===== config.mk =====
export PLATFORM = asap7
export DESIGN_NAME = keypad_entry
export DESIGN_NICKNAME = d
export VERILOG_FILES = /design/src/rtl/keypad_entry.sv
export SDC_FILE = /design/constraint.sdc
export NUM_CORES = 1
export LEC_CHECK = 0
export CAP_MARGIN = 25
export CORE_MARGIN = 2
export CORE_UTILIZATION = 40
export CORNER = WC
export DETAILED_ROUTE_END_ITERATION = 6
export DONT_BUFFER_PORTS = 1
export PLACE_DENSITY_LB_ADDON = 0.1
export RECOVER_POWER = 100
export REMOVE_ABC_BUFFERS = 1
export SETUP_SLACK_MARGIN = 2.0
export SLEW_MARGIN = 40
export SYNTH_ARGS = -nofsm -noshare
export SYNTH_HDL_FRONTEND = slang
export SYNTH_SLANG_ARGS = --single-unit
export TNS_END_PERCENT = 10

===== constraint.sdc =====
# times in ps, capacitances in fF
create_clock -name clk -period 567 [get_ports clk]
set_input_delay 85.05 -clock clk [delete_from_list [all_inputs] [get_ports clk]]
set_output_delay 85.05 -clock clk [all_outputs]
set_load 2 [all_outputs]

===== src/rtl/keypad_entry.sv =====
// keypad_entry: debounces the one-hot keypad, encodes each accepted key to BCD
// and shifts it into a three-digit time register (mins, sec_tens, sec_ones).
module keypad_entry #(
  parameter int unsigned DEBOUNCE_CYCLES = 2
) (
  input  logic       clk,
  input  logic       rst,
  input  logic [9:0] keypad,
  input  logic       enable,
  input  logic       clear,
  output logic [3:0] mins,
  output logic [3:0] sec_tens,
  output logic [3:0] sec_ones,
  output logic       digit_valid,
  output logic [1:0] digits_entered,
  output logic       time_nonzero
);

  typedef enum logic [1:0] {
    IDLE  = 2'd0,
    PRESS = 2'd1,
    HOLD  = 2'd2
  } state_t;

  localparam logic [3:0] DEB = 4'(DEBOUNCE_CYCLES);

  state_t     state_q, state_d;
  logic [9:0] pat_q, pat_d;
  logic [3:0] cnt_q, cnt_d;
  logic [3:0] mins_q, mins_d;
  logic [3:0] tens_q, tens_d;
  logic [3:0] ones_q, ones_d;
  logic       valid_q, valid_d;
  logic [1:0] entered_q, entered_d;

  logic       onehot;
  logic [3:0] code;
  logic       accept;
  logic [3:0] cnt_inc;

  // Key classification: exactly one bit set is a valid key, encoded to its index.
  always_comb begin
    onehot = (keypad != '0) && ((keypad & (keypad - 10'd1)) == '0);
    code   = '0;
    for (int unsigned i = 0; i < 10; i++) begin
      if (keypad[i]) code = 4'(i);
    end
  end

  assign cnt_inc = cnt_q + 4'd1;

  // Debounce FSM plus the digit shift register; clear overrides any accept.
  always_comb begin
    state_d   = state_q;
    pat_d     = pat_q;
    cnt_d     = cnt_q;
    mins_d    = mins_q;
    tens_d    = tens_q;
    ones_d    = ones_q;
    entered_d = entered_q;
    valid_d   = 1'b0;
    accept    = 1'b0;

    unique case (state_q)
      IDLE: begin
        if (enable && onehot) begin
          pat_d = keypad;
          if (DEBOUNCE_CYCLES == 1) begin
            accept  = 1'b1;
            cnt_d   = '0;
            state_d = HOLD;
          end else begin
            cnt_d   = 4'd1;
            state_d = PRESS;
          end
        end
      end
      PRESS: begin
        if (!enable || keypad != pat_q) begin
          cnt_d   = '0;
          state_d = IDLE;
        end else if (cnt_inc == DEB) begin
          accept  = 1'b1;
          cnt_d   = '0;
          state_d = HOLD;
        end else begin
          cnt_d = cnt_inc;
        end
      end
      HOLD: begin
        if (keypad != '0) begin
          cnt_d = '0;
        end else if (cnt_inc == DEB) begin
          cnt_d   = '0;
          state_d = IDLE;
        end else begin
          cnt_d = cnt_inc;
        end
      end
      default: begin
        cnt_d   = '0;
        state_d = IDLE;
      end
    endcase

    if (clear) begin
      mins_d    = '0;
      tens_d    = '0;
      ones_d    = '0;
      entered_d = '0;
      cnt_d     = '0;
      state_d   = HOLD;
    end else if (accept) begin
      mins_d  = tens_q;
      tens_d  = ones_q;
      ones_d  = code;
      valid_d = 1'b1;
      if (entered_q != 2'd3) entered_d = entered_q + 2'd1;
    end
  end

  // State registers with synchronous reset.
  always_ff @(posedge clk) begin
    if (rst) begin
      state_q   <= IDLE;
      pat_q     <= '0;
      cnt_q     <= '0;
      mins_q    <= '0;
      tens_q    <= '0;
      ones_q    <= '0;
      valid_q   <= 1'b0;
      entered_q <= '0;
    end else begin
      state_q   <= state_d;
      pat_q     <= pat_d;
      cnt_q     <= cnt_d;
      mins_q    <= mins_d;
      tens_q    <= tens_d;
      ones_q    <= ones_d;
      valid_q   <= valid_d;
      entered_q <= entered_d;
    end
  end

  assign mins           = mins_q;
  assign sec_tens       = tens_q;
  assign sec_ones       = ones_q;
  assign digit_valid    = valid_q;
  assign digits_entered = entered_q;
  assign time_nonzero   = |{mins_q, tens_q, ones_q};

endmodule


==> metrics.txt, run 1 <==
status=finished, final reports clean; number of global-route vias before repair=about 1.6k; clock transition at the registers of the reported paths=52 ps; Antenna Cells=0; Slew HR=0.490; share of cells above drive strength 1=0.260; Initial Utilization=0.411; Fillers=355; 1st-iter DRT viols=61; synth-to-layout area growth=-1.97%; setup TNS=0 ps; total CTS buffers=5; Final setup viols=0; Clock Skew=9.08 ps; Top-Level Pins=30; RSZ-0062 raised after global routing=false; sequential area share after synthesis=0.330; Pwr Density=between 3000 and 4000 nW/um2; Static Leak=314 nW; Worst EP arrival=around 570 ps; post-synthesis cell type count=27; Initial DRT Pass Iterations=3; Finished Layout Cells=260; CP required=623 ps; global-route wire length before repair=788 um; DP HPWL=391 um; Final Hold Fails=0; Die H=12.3 um; CP startpoint kind=flip-flop; Setup Fix Bufs, Post-CTS=0; CTS Buffer Depth=2; max frequency=1.96 GHz; Place WS=approximately 66 ps; syn_area_per_cell=0.121 um2; Slew Limit Fails=0; die width=12.3 um; cell family with most CP delay=simple AND/OR/NAND/NOR gates; Hold Path Class=input port to flip-flop; Skew-Pair Late Insertion Delay=76 ps; # DRC=0; M2 WL=~190 um; vias per cell=6.58; Synth area leaders=DFFHQNx1 (33%), NAND2x1 (9.0%), OA211x2 (9.0%); flops & latches, synth=31; Crit. End Element=flip-flop; post-synthesis cell count=226; post-cts resize count=0; highest routed layer=M5; Final GP Congestion=0.531; I/O Buffers=0; root buffer cell=BUFx2; register area=9.04 um2; CTS tree=built; # placed instances=252; Bufs and invs on worst path=0; cts hold-fix bufs=0; Crit Path Class=flip-flop to flip-flop; Slew @ Worst Pin=163 ps; Post-Syn Area=27.4 um2; crit path max fanout=26; Overall Power=0.0915 mW; routed via count=1712; final worst-path setup slack=57.3 ps; ANT nets after route=0; Crit path top cell by count=OR4x1; die area=151 um2; CTS H-tree depth=2; pin count of the biggest net entering global routing=27; Synth Warn #=1; M4 wire length=58 um; wire length on M3=237 um; slowest library cell on the worst path=DFFHQNx1; Peak supply drop=0.801 mV; remaining global-route overflow=0; Placeable Area=66.5 um2; Synth top area share=0.330; clk sink count=31; max cap viols=0; multi-input logic area=13.8 um2; Core Rows=30; worst-path cell chain=XNOR2x2 > OR5x1 > OR4x1 > OR2x2 > OR4x1 > AOI21x1; Routed WL=506 um; fin crit period=between 500 and 600 ps; Total GRT Usage=0.0408; Final Cycle Share=0.899; worst stage delay on the critical path=96 ps; Avg WL per Cell=a little under 2 um; nets=213; cell taking the most area after synthesis=DFFHQNx1
-- per-stage QoR --
step / instance area [um2] / util / hold slack, ps
3_3_place_gp: 26.1 / 0.392 / 78.6
6_report: 26.8 / 0.403 / 14.6
5_1_grt: 26.8 / 0.403 / 7.90
4_1_cts: 26.8 / 0.404 / 11.1
3_5_place_dp: 26.1 / 0.392 / 80.0
2_1_floorplan: 24.2 / - / 75.6
-- cells in the final DEF, fill, tap and decap left out, drive strengths merged, types with 2 or more instances in the layout --
cell / n
XOR2: 2
OR2: 4
AND4: 4
AO21: 11
INV: 32
BUF: 8
XNOR2: 9
OA21: 6
OR4: 10
OA22: 2
OR3: 10
OR5: 3
DFFHQN: 31
AND5: 3
AO32: 3
OA211: 21
AOI21: 4
NAND2: 28
NOR2: 4
-- registers in the layout (all words and copies together) (netlist names) --
signal	count
cnt_q	4
digit_valid	1
digits_entered	2
mins	4
pat_q	10
sec_ones	4
sec_tens	4
state_q	2
-- cells in the mapped netlist (all sizes together) --
| cell type | count |
|---|---|
| AND5 | 3 |
| OR2 | 4 |
| OA22 | 2 |
| OA211 | 21 |
| OR3 | 10 |
| NAND2 | 28 |
| OA21 | 6 |
| DFFHQN | 31 |
| INV | 31 |
| MAJ | 1 |
| OR4 | 10 |
| OR5 | 3 |
| XOR2 | 2 |
| AOI21 | 4 |
| BUF | 35 |
| AND3 | 1 |
| XNOR2 | 9 |
| NOR3 | 1 |
| AND4 | 4 |
| NOR2 | 4 |
| OA31 | 1 |
| AO32 | 3 |
| AO221 | 1 |
| AO21 | 11 |
-- logic make-up after synthesis --
| kind of cell | Yosys count | share of synthesized area |
|---|---|---|
| compound gates | 49 | 0.201 |
| xor+xnor | 11 | 0.0661 |
| fa+ha+maj | 1 | 0.00480 |
| buf+inv | 66 | 0.164 |
| flops | 31 | 0.330 |
| simple gates | 68 | 0.234 |
-- final timing paths --
kind	startpoint	endpoint	slack, ps	cells after the start
worst max-delay path	pat_q[7]	sec_ones[1]	57	6
worst min-delay path	keypad[8]	sec_ones[1]	15	2
worst min register to register	digits_entered[1]	digits_entered[0]	78	1
worst max register to register	pat_q[7]	sec_ones[1]	57	6
-- area by class of cell --
type / count / area share
multi-input combinational: 129 / 0.516
clock inverter: 1 / 0.00272
clock buffer: 7 / 0.0256
sequential: 31 / 0.337
inverter: 31 / 0.0506
tap: 60 / 0.0653
timing repair buffer: 1 / 0.00272
-- report_power, final --
group,internal [mW],total (mW),switching (mW)
clock network,0.0159,0.0338,0.0179
logic,0.00360,0.00673,0.00290
registers,0.0507,0.0510,0.000191
-- worst register-to-register path: stages (launching register included) --
cell,delay [ps]
DFFHQNx1,96
XNOR2x2,61
OR5x1,68
OR4x1,72
OR2x2,95
OR4x1,77
AOI21x1,20
-- per-layer routing --
metal	up-vias	GRT usage
M5	0	0.0127
M4	15	0.0270
M6	0	0
M7	-	0
M1	694	-
M3	86	0.0789
M2	917	0.0811
Note: power is estimated with default switching activity, not from simulation.
==> run 2, diff against run 1 <==
--- a/config.mk
+++ b/config.mk
@@ -11,7 +11,6 @@
 export CORNER = WC
 export DETAILED_ROUTE_END_ITERATION = 6
 export DONT_BUFFER_PORTS = 1
-export PLACE_DENSITY_LB_ADDON = 0.1
 export RECOVER_POWER = 100
 export REMOVE_ABC_BUFFERS = 1
 export SETUP_SLACK_MARGIN = 2.0
==> run 2 against run 1 <==
Compared with the run above:
- register-to-register slack hardly changed
- clock skew is 2.1 ps lower
- cell area is 0.27% higher
- sequential cell count stayed put
- die area stayed put
- worst hold slack worse by 1.1 ps
- largest power group unchanged
==> metrics.txt, run 2 (synthesis gave the netlist of run 1 again) <==
Clock Skew=7.01 ps (-2.07 ps); vias per cell=6.58 (about the same); max cap viols=0 (unchanged); synth-to-layout area growth=-1.71%; Antenna Cells=0 (unchanged); Initial Utilization=0.411 (unchanged); RSZ-0062 raised after global routing=false; # DRC=0 (unchanged); Top-Level Pins=30 (unchanged); clk sink count=31 (unchanged); nets=214 (+0.47%); Slew @ Worst Pin=164 ps (+0.472 ps); Initial DRT Pass Iterations=3 (unchanged); Core Rows=30 (unchanged); Skew-Pair Late Insertion Delay=77 ps (about the same); CTS tree=built; 1st-iter DRT viols=99 (+62%); die width=12.3 um (unchanged); Hold WS=13.5 ps (-1.07 ps); remaining global-route overflow=0 (unchanged); Worst Setup SP=pat_q[7]; Finished Layout Cells=261 (+0.38%); Crit Path Class=flip-flop to flip-flop; Worst EP arrival=564 ps (about the same); Static Leak=316 nW (+0.49%); Layout Utilization=0.404 (+0.00110); crit path max fanout=26 (unchanged); pin count of the biggest net entering global routing=27 (unchanged); Final Hold Fails=0 (unchanged); I/O Buffers=0 (unchanged); max frequency=1.97 GHz (+0.29%); Routed WL=485 um (-4.2%); routed via count=1718 (+0.35%); register area=9.04 um2 (unchanged); Die H=12.3 um (unchanged); CP startpoint kind=flip-flop; Placeable Area=66.5 um2 (unchanged); most frequent cells in the layout=INVx1 (31), DFFHQNx1 (31), NAND2x1 (28), OA211x2 (21), AO21x1 (11); Avg WL per Cell=1.86 um (-4.5%); Hold Crit Endpoint=sec_ones[2]; Most flops, register=pat_q; worst reg2reg path depth=6 (unchanged); Crit. End Element=flip-flop; Fillers=348 (-2.0%); number of global-route vias before repair=1557 (-3.5%); DP HPWL=365 um (-6.5%); Slew HR=0.489 (-0.00148); Final setup viols=0 (unchanged); total CTS buffers=5 (unchanged); status=finished, final reports clean; die area=151 um2 (unchanged); final std cell area, no fill=26.9 um2 (+0.27%); clock transition at the registers of the reported paths=51 ps (about the same); R2R Path End=sec_ones[2]; reg-to-reg startpoint=pat_q[7]; post-cts resize count=0 (unchanged); fin crit period=508 ps (-1.49 ps); R2R Setup Slk=59 ps (about the same); multi-input logic area=13.8 um2 (unchanged); # placed instances=253 (+0.40%); CP required=623 ps (about the same); cts hold-fix bufs=0 (unchanged); ANT nets after route=0 (unchanged); setup TNS=0 ps (unchanged); Final GP Congestion=0.551 (+3.6%); worst hold stages=2 (unchanged); Peak supply drop=0.823 mV (+2.7%); placed instance area=26.1 um2 (+0.22%); root buffer cell=BUFx2; Slew Limit Fails=0 (unchanged); Pwr Density=3410 nW/um2 (about the same); Total GRT Usage=0.0404 (-0.000414); Setup Fix Bufs, Post-CTS=0 (unchanged); HP Start=keypad[9]; Final Cycle Share=0.896 (-0.00263); global-route wire length before repair=782 um (-0.76%); Hold Path Class=input port to flip-flop; share of cells above drive strength 1=0.264 (+0.00368); max FFs per register=10 (unchanged); CTS Buffer Depth=2 (unchanged); CTS H-tree depth=2 (unchanged)
[run 2: changes by cell type in the layout (fill, tap and decap cells not counted), sizes merged]
cell	previous run	this run
BUF	8	9
[run 2: layout make-up]
type / instances / area share
Multi-Input combinational cell: 129 / 0.515
Sequential cell: 31 / 0.336
Tap cell: 60 / 0.0651
Inverter: 31 / 0.0504
Clock buffer: 7 / 0.0255
Timing Repair Buffer: 2 / 0.00542
Clock inverter: 1 / 0.00271
[run 2: metal layers]
layer,global-route usage,part of all wire,wire (um)
M2,0.0926,0.40,196
M3,0.0630,0.40,193
M4,0.0315,0.16,78
M5,0.0138,0.035,17
M6,0,0,0
M7,0,0,0
[run 2: critical path, stage by stage (launching register included)]
cell	delay, ps
DFFHQNx1	95
XNOR2x2	62
OR5x1	68
OR4x1	72
OR2x2	95
OR4x1	76
AOI21x1	19
[run 2: how the worst max path moves through the flow]
stage | end | slack (ps) | cells past startpoint
finish | sec_ones[2] | 59 | 6
detailed placement | sec_ones[1] | 64 | 6
global placement | sec_ones[1] | 69 | 6
global route | sec_ones[2] | 48 | 6
floorplan | pat_q[0] | 55 | 6
CTS | sec_ones[2] | 59 | 6
[run 2: metrics by stage]
| stage | power, mW | setup WS [ps] |
|---|---|---|
| final | 0.0918 | 58.8 |
| after global routing | 0.0944 | 48.2 |
| after CTS | 0.0923 | 59.1 |
| after detailed placement | 0.0600 | 64.3 |
| after global placement | 0.0600 | 69.3 |
| after floorplan | 0.0593 | 55.4 |
[run 2: power breakdown]
part	internal, mW	total, mW	switching (mW)
Combinational	0.00360	0.00671	0.00288
Clock	0.0159	0.0341	0.0182
Sequential	0.0507	0.0510	0.000186
Total	0.0702	0.0918	0.0212
